## config.mk

```make
export PLATFORM = ihp-sg13g2
export DESIGN_NAME = clk_gen_ctrl
export DESIGN_NICKNAME = d
export VERILOG_FILES = /design/src/rtl/clk_gen_pkg.sv /design/src/rtl/clk_gen_phase_cnt.sv /design/src/rtl/clk_gen_ctrl.sv
export SDC_FILE = /design/constraint.sdc
export NUM_CORES = 1
export LEC_CHECK = 0
export ABC_AREA = 1
export BUFFER_PORTS_ARGS = -buffer_cell sg13g2_buf_2
export CAP_MARGIN = 30
export CORE_UTILIZATION = 50
export CTS_BUF_LIST = sg13g2_buf_8
export DETAILED_ROUTE_END_ITERATION = 6
export GPL_TIMING_DRIVEN = 1
export PLACE_DENSITY_LB_ADDON = 0.12
export SLEW_MARGIN = 20
export SYNTH_ARGS = -nofsm -noshare
export SYNTH_HDL_FRONTEND = slang
export SYNTH_HIERARCHICAL = 1
export SYNTH_SLANG_ARGS = --single-unit
```

## constraint.sdc

```tcl
create_clock -name clk -period 3.54 [get_ports clk]
set_input_delay 0 -clock clk [delete_from_list [all_inputs] [get_ports clk]]
set_output_delay 0 -clock clk [all_outputs]
set_load 0.01 [all_outputs]
```

## src/rtl/clk_gen_pkg.sv

```systemverilog
// Shared widths, state encoding and phase-length helper for the clk_gen_ctrl divider.
package clk_gen_pkg;

    localparam int unsigned DIV_W       = 8;
    localparam int unsigned DEFAULT_DIV = 10;

    typedef enum logic [1:0] {
        IDLE   = 2'd0,
        RUN_HI = 2'd1,
        RUN_LO = 2'd2
    } state_e;

    typedef struct packed {
        logic [31:0] hi;
        logic [31:0] lo;
    } phase_len_t;

    // High phase takes the extra cycle of an odd period.
    function automatic phase_len_t phase_len(input logic [31:0] n);
        phase_len_t len;
        len.lo = n >> 1;
        len.hi = n - len.lo;
        return len;
    endfunction

endpackage

```

## src/rtl/clk_gen_phase_cnt.sv

```systemverilog
// Loadable down-counter timing one clk_out phase; zero flags the last cycle of the phase.
module clk_gen_phase_cnt import clk_gen_pkg::*; #(
    parameter int unsigned W = DIV_W
) (
    input  logic         clk,
    input  logic         rst,
    input  logic         load,
    input  logic [W-1:0] load_val,
    input  logic         dec,
    output logic [W-1:0] cnt,
    output logic         zero
);

    always_ff @(posedge clk) begin
        if (rst) begin
            cnt <= '0;
        end else if (load) begin
            cnt <= load_val;
        end else if (dec && (cnt != '0)) begin
            cnt <= cnt - W'(1);
        end
    end

    assign zero = (cnt == '0);

endmodule

```

## src/rtl/clk_gen_ctrl.sv

```systemverilog
// Programmable clock divider: run/stop FSM, ratio handshake with pending register,
// and period-boundary-only updates so clk_out never shows a truncated phase.
module clk_gen_ctrl #(
    parameter int unsigned DIV_W       = clk_gen_pkg::DIV_W,
    parameter int unsigned DEFAULT_DIV = clk_gen_pkg::DEFAULT_DIV
) (
    input  logic             clk,
    input  logic             rst,
    input  logic             en,
    input  logic             cfg_valid,
    input  logic [DIV_W-1:0] cfg_div,
    output logic             cfg_ready,
    output logic             cfg_err,
    output logic             clk_out,
    output logic             tick,
    output logic             running,
    output logic [DIV_W-1:0] cur_div
);
    import clk_gen_pkg::*;

    state_e           state, state_nxt;
    logic [DIV_W-1:0] cur_div_nxt;
    logic [DIV_W-1:0] pend_div;
    logic             pend_vld, pend_vld_nxt;
    logic             clk_out_nxt, tick_nxt, cfg_err_nxt;

    logic             xfer, xfer_ok;
    logic [DIV_W-1:0] eff_div, sel_div;
    phase_len_t       len;

    logic             cnt_load, cnt_dec, cnt_zero;
    logic [DIV_W-1:0] cnt_load_val, cnt;

    clk_gen_phase_cnt #(.W(DIV_W)) u_phase_cnt (
        .clk      (clk),
        .rst      (rst),
        .load     (cnt_load),
        .load_val (cnt_load_val),
        .dec      (cnt_dec),
        .cnt      (cnt),
        .zero     (cnt_zero)
    );

    assign cfg_ready = !pend_vld;
    assign running   = (state != IDLE);
    assign xfer      = cfg_valid && !pend_vld;
    assign xfer_ok   = xfer && (cfg_div >= DIV_W'(2));

    // Ratio that governs the next period once any pending value is folded in.
    assign eff_div = pend_vld ? pend_div : cur_div;
    assign sel_div = (state == RUN_HI) ? cur_div : eff_div;
    assign len     = phase_len(32'(sel_div));

    always_comb begin
        state_nxt    = state;
        cur_div_nxt  = cur_div;
        pend_vld_nxt = pend_vld;
        clk_out_nxt  = clk_out;
        tick_nxt     = 1'b0;
        cnt_load     = 1'b0;
        cnt_dec      = 1'b0;
        cnt_load_val = '0;

        case (state)
            IDLE: begin
                clk_out_nxt  = 1'b0;
                cur_div_nxt  = eff_div;
                pend_vld_nxt = 1'b0;
                if (en) begin
                    state_nxt    = RUN_HI;
                    clk_out_nxt  = 1'b1;
                    tick_nxt     = 1'b1;
                    cnt_load     = 1'b1;
                    cnt_load_val = DIV_W'(len.hi - 32'd1);
                end
            end
            RUN_HI: begin
                if (cnt_zero) begin
                    state_nxt    = RUN_LO;
                    clk_out_nxt  = 1'b0;
                    cnt_load     = 1'b1;
                    cnt_load_val = DIV_W'(len.lo - 32'd1);
                end else begin
                    cnt_dec = 1'b1;
                end
            end
            RUN_LO: begin
                if (!cnt_zero) begin
                    cnt_dec = 1'b1;
                end else begin
                    cur_div_nxt  = eff_div;
                    pend_vld_nxt = 1'b0;
                    if (en) begin
                        state_nxt    = RUN_HI;
                        clk_out_nxt  = 1'b1;
                        tick_nxt     = 1'b1;
                        cnt_load     = 1'b1;
                        cnt_load_val = DIV_W'(len.hi - 32'd1);
                    end else begin
                        state_nxt   = IDLE;
                        clk_out_nxt = 1'b0;
                    end
                end
            end
            default: begin
                state_nxt   = IDLE;
                clk_out_nxt = 1'b0;
            end
        endcase

        // Acceptance only happens with nothing pending, so this never races the clear above.
        if (xfer_ok) begin
            pend_vld_nxt = 1'b1;
        end
        cfg_err_nxt = xfer && !xfer_ok;
    end

    always_ff @(posedge clk) begin
        if (rst) begin
            state    <= IDLE;
            cur_div  <= DIV_W'(DEFAULT_DIV);
            pend_vld <= 1'b0;
            clk_out  <= 1'b0;
            tick     <= 1'b0;
            cfg_err  <= 1'b0;
        end else begin
            state    <= state_nxt;
            cur_div  <= cur_div_nxt;
            pend_vld <= pend_vld_nxt;
            clk_out  <= clk_out_nxt;
            tick     <= tick_nxt;
            cfg_err  <= cfg_err_nxt;
        end
    end

    always_ff @(posedge clk) begin
        if (xfer_ok) begin
            pend_div <= cfg_div;
        end
    end

endmodule

```

==> flow_metrics.tcl, run 1 <==
set metrics [dict create \
    status "finished clean" \
    drc 0 \
    skew_ns 0.00350 \
    multi_input_area_um2 1780 \
    finalMaxSlewViolations 0 \
    synth.avg_cell_area_um2 12.7 \
    synth.distinct_cells 28 \
    p_leak_nw 172 \
    area_growth_syn_to_layout_pct 18.8 \
    seqCellArea_um2 1470 \
    rr_endpoint "u_phase_cnt/cnt[4]" \
    vias 1810 \
    insertion_delay_ns 0.17 \
    grt_pass1_wl_mm 10.3 \
    syn-cell-area_um2 3560 \
    h-tree-depth 3 \
    reg2reg_from "u_phase_cnt/cnt[0]" \
    final_layout_size_suffix_gt1_share_pct 14.7 \
    place_area_um2 3990 \
    dp_hpwl_mm 4.88 \
    tap_cells 0 \
    track_usage_pct 6.42 \
    startpoint_type "register" \
    tightest_slew_ns 0.467 \
    finalCritPeriodShare_pct 60.0 \
    yosysWarningCount 4 \
    cts_setup_buffers 0 \
    synth_top_cell_by_area "dfrbpq_1" \
    hold_depth 2 \
    drv_cap 0 \
    die_y_um 119 \
    cts_resized 0 \
    wl_per_cell_um 17.5 \
    powerDensity_nw_per_um2 333 \
    ys_ff_latch 30 \
    setup_violations 0 \
    clkSinkCount 30 \
    n_fill_cell 368 \
    routed_wl_mm 6.10 \
    synthCells 280 \
    cts_inserted_buffers 9 \
    synth_top_area_share_pct 41.3 \
    worstPathArrival_ns 2.15 \
    initial_core_util_pct 53.4 \
    max-vdd-ir-drop_v 0.00296 \
    nets 360 \
    clock_path_buffers 2 \
    dieWidth_um 119 \
    antennaDiodeCount 0 \
    cts.clk_slew.worst_paths_ns 0.02 \
    path_max_fanout 8 \
    first_iter_violations 75 \
    cts_tree "built" \
    portBuffers 24 \
    rsz0062_at_grt "false" \
    post-route-util_pct 63.5 \
    max_freq_mhz 471 \
    path_class "register to register" \
    crit_required_ns 3.57 \
    rows 21 \
    hold_end "cfg_err" \
    core_area_um2 6670 \
    antenna_found_initial 0 \
    synthFlopType "dfrbpq_1" \
    tns_ns 0 \
    seq_area_frac_synth_pct 41.3 \
    overflow 0 \
    gp_congestion 0.465 \
    reg2reg_depth 15 \
    reg2reg_slack_ns 1.42 \
    finalHoldViolCount 0 \
    stdcell_area_um2 4230 \
    yosysMostFrequentCell "nand2_1" \
    endpoint_kind "register" \
    hp-start "cfg_valid" \
    power_mw 1.41 \
    grt_max_degree 9 \
    slew_headroom_pct 81.4 \
    vias_per_cell 5.20 \
    first_global_vias 1833 \
    drv_fanout 0 \
    dr.pass1.iters 4 \
    cts_root_buffer "buf_8" \
    dieArea_um2 14300 \
    synth_area_leaders "dfrbpq_1 (41%), nand2_1 (12%), o21ai_1 (8.9%)" \
    synth_common_cells "nand2_1 (57), inv_1 (41), o21ai_1 (35), dfrbpq_1 (30), nor2_1 (29)" \
    worst_hold_path_type "input port to register" \
    drtAntennaViolNets 0 \
    period_needed_ns 2.12 \
    io_pins 25 \
]
-- report_power, final --
group	switching (mW)	internal [mW]	total (mW)
registers	0.0404	0.573	0.614
clock network	0.0970	0.188	0.285
logic	0.326	0.183	0.509
-- layer usage --
layer	track usage, %	routed length [um]	up-vias
Metal5	0	0	-
Metal4	0	242	0
Metal3	10.6	2710	39
Metal2	15.7	3150	741
Metal1	-	-	1030
-- critical path, cell delays in order (launching register included) --
cell      delay, ns
dfrbpq_1       0.20
nor2_2         0.11
nand3_1        0.17
nor3_2         0.13
nand3_1        0.15
inv_1          0.06
inv_1          0.08
a21oi_2        0.18
nand2_1        0.25
nand2_1        0.14
inv_2          0.06
buf_1          0.11
buf_1          0.13
nand2_2        0.09
nor2_1         0.05
nor3_1         0.09
-- placed cells by master (no fill, tap or decap) --
| cell type | count |
|---|---|
| o21ai_1 | 35 |
| nand2b_1 | 2 |
| inv_2 | 2 |
| nand2_2 | 8 |
| xor2_1 | 1 |
| nand2_1 | 57 |
| nand4_1 | 3 |
| xnor2_1 | 4 |
| and4_1 | 1 |
| mux2_1 | 4 |
| a21oi_1 | 23 |
| a21o_1 | 2 |
| dlygate4sd3_1 | 1 |
| a21oi_2 | 1 |
| inv_1 | 43 |
| nor2b_1 | 3 |
| nor3_2 | 1 |
| dfrbpq_1 | 30 |
| buf_2 | 24 |
| nand3_1 | 11 |
| tiehi | 30 |
| buf_8 | 9 |
| nor3_1 | 6 |
| nor2_1 | 29 |
| buf_1 | 10 |
| nor2_2 | 4 |
| nor2b_2 | 2 |
| nand3b_1 | 1 |
| nor4_1 | 1 |
-- state kept, by name (all words and copies together), names as in the netlist --
name	count
cur_div	8
pend_div	8
u_phase_cnt/cnt	8
state	2
cfg_err	1
clk_out	1
pend_vld	1
tick	1
-- metrics by stage --
stage	std cells	hold slack, ns	worst slack, ns
2_1_floorplan	308	0.0527	1.80
3_3_place_gp	336	0.143	1.50
3_5_place_dp	336	0.144	1.45
4_1_cts	348	0.0101	1.44
5_1_grt	348	0.00659	1.17
6_report	348	0.0180	1.42
-- worst max path at each step --
stage,start,to,cells after the start
3_3_place_gp,u_phase_cnt/cnt[0],u_phase_cnt/cnt[1],15
3_5_place_dp,u_phase_cnt/cnt[0],u_phase_cnt/cnt[1],15
5_1_grt,u_phase_cnt/cnt[0],u_phase_cnt/cnt[4],15
6_report,u_phase_cnt/cnt[0],u_phase_cnt/cnt[4],15
2_1_floorplan,u_phase_cnt/cnt[0],u_phase_cnt/cnt[3],13
4_1_cts,u_phase_cnt/cnt[0],u_phase_cnt/cnt[1],15
-- cells by family (layout without fill, tap and decap cells) --
group / Yosys count / in the layout / share of synthesized area, %
AOI/OAI and AO/OA: 61 / 61 / 15.9
xor gates and xnor gates: 5 / 5 / 2.04
buffers and inverters: 49 / 89 / 8.41
DFF: 30 / 30 / 41.3
muxes: 4 / 4 / 2.04
other: 2 / 30 / 0.408
and+or+nand+nor: 129 / 129 / 30.0
-- repair_timing --
action	4_1_cts	5_1_grt
hold buffers	1	0
endpoints found under the hold margin	2	0
setup endpoints to repair	0	0
-- area by class of cell --
class	count	share of cell area (%)
multi-input cells	199	42.0
flip-flops and latches	30	34.7
repair buffers	35	7.24
inverters	43	5.62
tie cells	30	5.14
clock buffers	9	5.02
clock inverters	2	0.257
No activity file was read; power rests on OpenSTA's default activity.
==> inputs of run 2 (changes only) <==
- clock period: 3.54 -> 2 ns (I/O delays scaled with it)
==> flow_metrics.tcl, run 2 (synthesized netlist as in run 1, its figures left out) <==
set metrics [dict create \
    dieArea_um2 14300 \
    tns_ns 0 \
    most-common-layout-cells "nand2_1 (56), inv_1 (43), o21ai_1 (35), dfrbpq_1 (30), tiehi (30)" \
    area_growth_syn_to_layout_pct 20.4 \
    p_sw_share_pct 33.5 \
    clkSinkCount 30 \
    cts_inserted_buffers 9 \
    rows 21 \
    grt_max_degree 9 \
    endpoint_kind "register" \
    reg2reg_slack_ns 0.20 \
    wl_per_cell_um 18.1 \
    power.internal_mw 1.70 \
    grtUsagemetal2_pct 16.8 \
    dieWidth_um 119 \
    whs_ns 0.0170 \
    h-tree-depth 3 \
    drv_cap 0 \
    vias_per_cell 5.27 \
    rr_endpoint "u_phase_cnt/cnt[5]" \
    final_layout_size_suffix_gt1_share_pct 14.9 \
    track_usage_pct 6.64 \
    n_fill_cell 362 \
    finalCritPeriodShare_pct 90.2 \
    die_y_um 119 \
    path_buf_inv 4 \
    gp_congestion 0.458 \
    critPathCapture "u_phase_cnt/cnt[5]" \
    clock_path_buffers 2 \
    portBuffers 24 \
    cpMaxStageDelayCell "dfrbpq_1" \
    p_comb_share_pct 37.5 \
    insertion_delay_ns 0.17 \
    reg2reg_depth 14 \
    cts_root_buffer "buf_8" \
    nets 367 \
    path_depth 14 \
    antenna_found_initial 0 \
    cts_tree "built" \
    max_freq_mhz 554 \
    tightest_slew_ns 0.476 \
    cts.clk_slew.worst_paths_ns 0.02 \
    slew_headroom_pct 81.0 \
    startpoint_type "register" \
    powerDensity_nw_per_um2 594 \
    antennaDiodeCount 0 \
    clockPowerShare_pct 19.7 \
    skew_ns 0.00210 \
    finalMaxSlewViolations 0 \
    top_regs "cur_div: 8 flops, pend_div: 8 flops, u_phase_cnt/cnt: 8 flops" \
    period_needed_ns 1.80 \
    path_cells "nor2_2, nand3_1, nor3_2, nand3_1, inv_1, inv_1, a21oi_2, nand2_2, nand2_1, inv_2, buf_1, nand2_2, nor2_1, nor3_1" \
    first_global_vias 1866 \
    status "finished clean" \
    overflow 0 \
    tap_cells 0 \
    drv_fanout 0 \
    switchingPower_mw 0.852 \
    vias 1871 \
    worst_hold_path_type "input port to register" \
    io_pins 25 \
    grt_busiest_layer "Metal2" \
    pwr-share-seq_pct 42.8 \
    initial_core_util_pct 53.4 \
    path_class "register to register" \
    routed_wl_mm 6.44 \
    path_max_fanout 8 \
    crit_required_ns 2.03 \
    drtAntennaViolNets 0 \
    first_iter_violations 84 \
    finalHoldViolCount 0 \
    grt_util_metal4_pct 0 \
    critPathMaxStageDelay_ns 0.20 \
    grt_use_metal3_pct 10.5 \
    max-vdd-ir-drop_v 0.00658 \
    reg2reg_from "u_phase_cnt/cnt[0]" \
    crit_start "u_phase_cnt/cnt[0]" \
    grt_pass1_wl_mm 10.5 \
    layout_commonest_cell "nand2_1" \
    worstPathArrival_ns 1.83 \
    drc 0 \
    cpLargestDelayFamily "simple AND/OR/NAND/NOR gates" \
    dr.pass1.iters 4 \
    core_area_um2 6670 \
    setup_violations 0 \
    dp_hpwl_mm 5.11 \
    p_leak_nw 169 \
]
==> run 2: metal layers <==
metal	routed length, um	part of all wire, %
Metal4	118	1.8
Metal2	3460	54
Metal5	0	0
Metal3	2860	44
==> run 2: timing repair <==
action / in CTS / in global routing
resized for setup: 0 / 1
hold endpoints to repair: 2 / 0
setup endpoints to repair: 0 / 8
hold buffers: 1 / 0
setup buffers: 0 / 3
==> run 2: power by group through the flow <==
stage,Sequential (mW),Clock (mW),Combinational (mW)
2_1_floorplan,1.09,0,0.687
4_1_cts,1.09,0.510,0.926
3_5_place_dp,1.10,0,0.921
5_1_grt,1.11,0.540,1.08
6_report,1.09,0.502,0.956
3_3_place_gp,1.09,0,0.907
==> run 2: how the worst min path moves through the flow <==
| stage | start | end | slack (ns) | cells after the start |
|---|---|---|---|---|
| floorplan | rst | u_phase_cnt/cnt[1] | 0.05 | 1 |
| global placement | rst | u_phase_cnt/cnt[1] | 0.15 | 2 |
| detailed placement | rst | u_phase_cnt/cnt[1] | 0.15 | 2 |
| CTS | cfg_valid | cfg_err | 0.008 | 2 |
| global route | cfg_valid | cfg_err | 0.006 | 2 |
| finish | cfg_valid | cfg_err | 0.02 | 2 |
==> run 2: final cells by class <==
type / count / area, um2 / area share, %
tie: 30 / 218 / 5.08
timing repair buffer: 42 / 359 / 8.38
sequential: 30 / 1470 / 34.3
clock buffer: 9 / 212 / 4.95
multi-input combinational: 199 / 1780 / 41.5
inverter: 43 / 238 / 5.54
clock inverter: 2 / 10.9 / 0.254
==> run 2: through the flow <==
step	util (%)	total power, mW	cells	area, um2	setup WS, ns
final	64.3	2.55	355	4290	0.196
after CTS	63.9	2.53	352	4260	0.135
after global routing	64.3	2.72	355	4290	-0.00568
after floorplan	-	1.77	308	3760	0.264
after global placement	60.4	2.00	340	4020	0.247
after detailed placement	60.4	2.02	340	4020	0.162
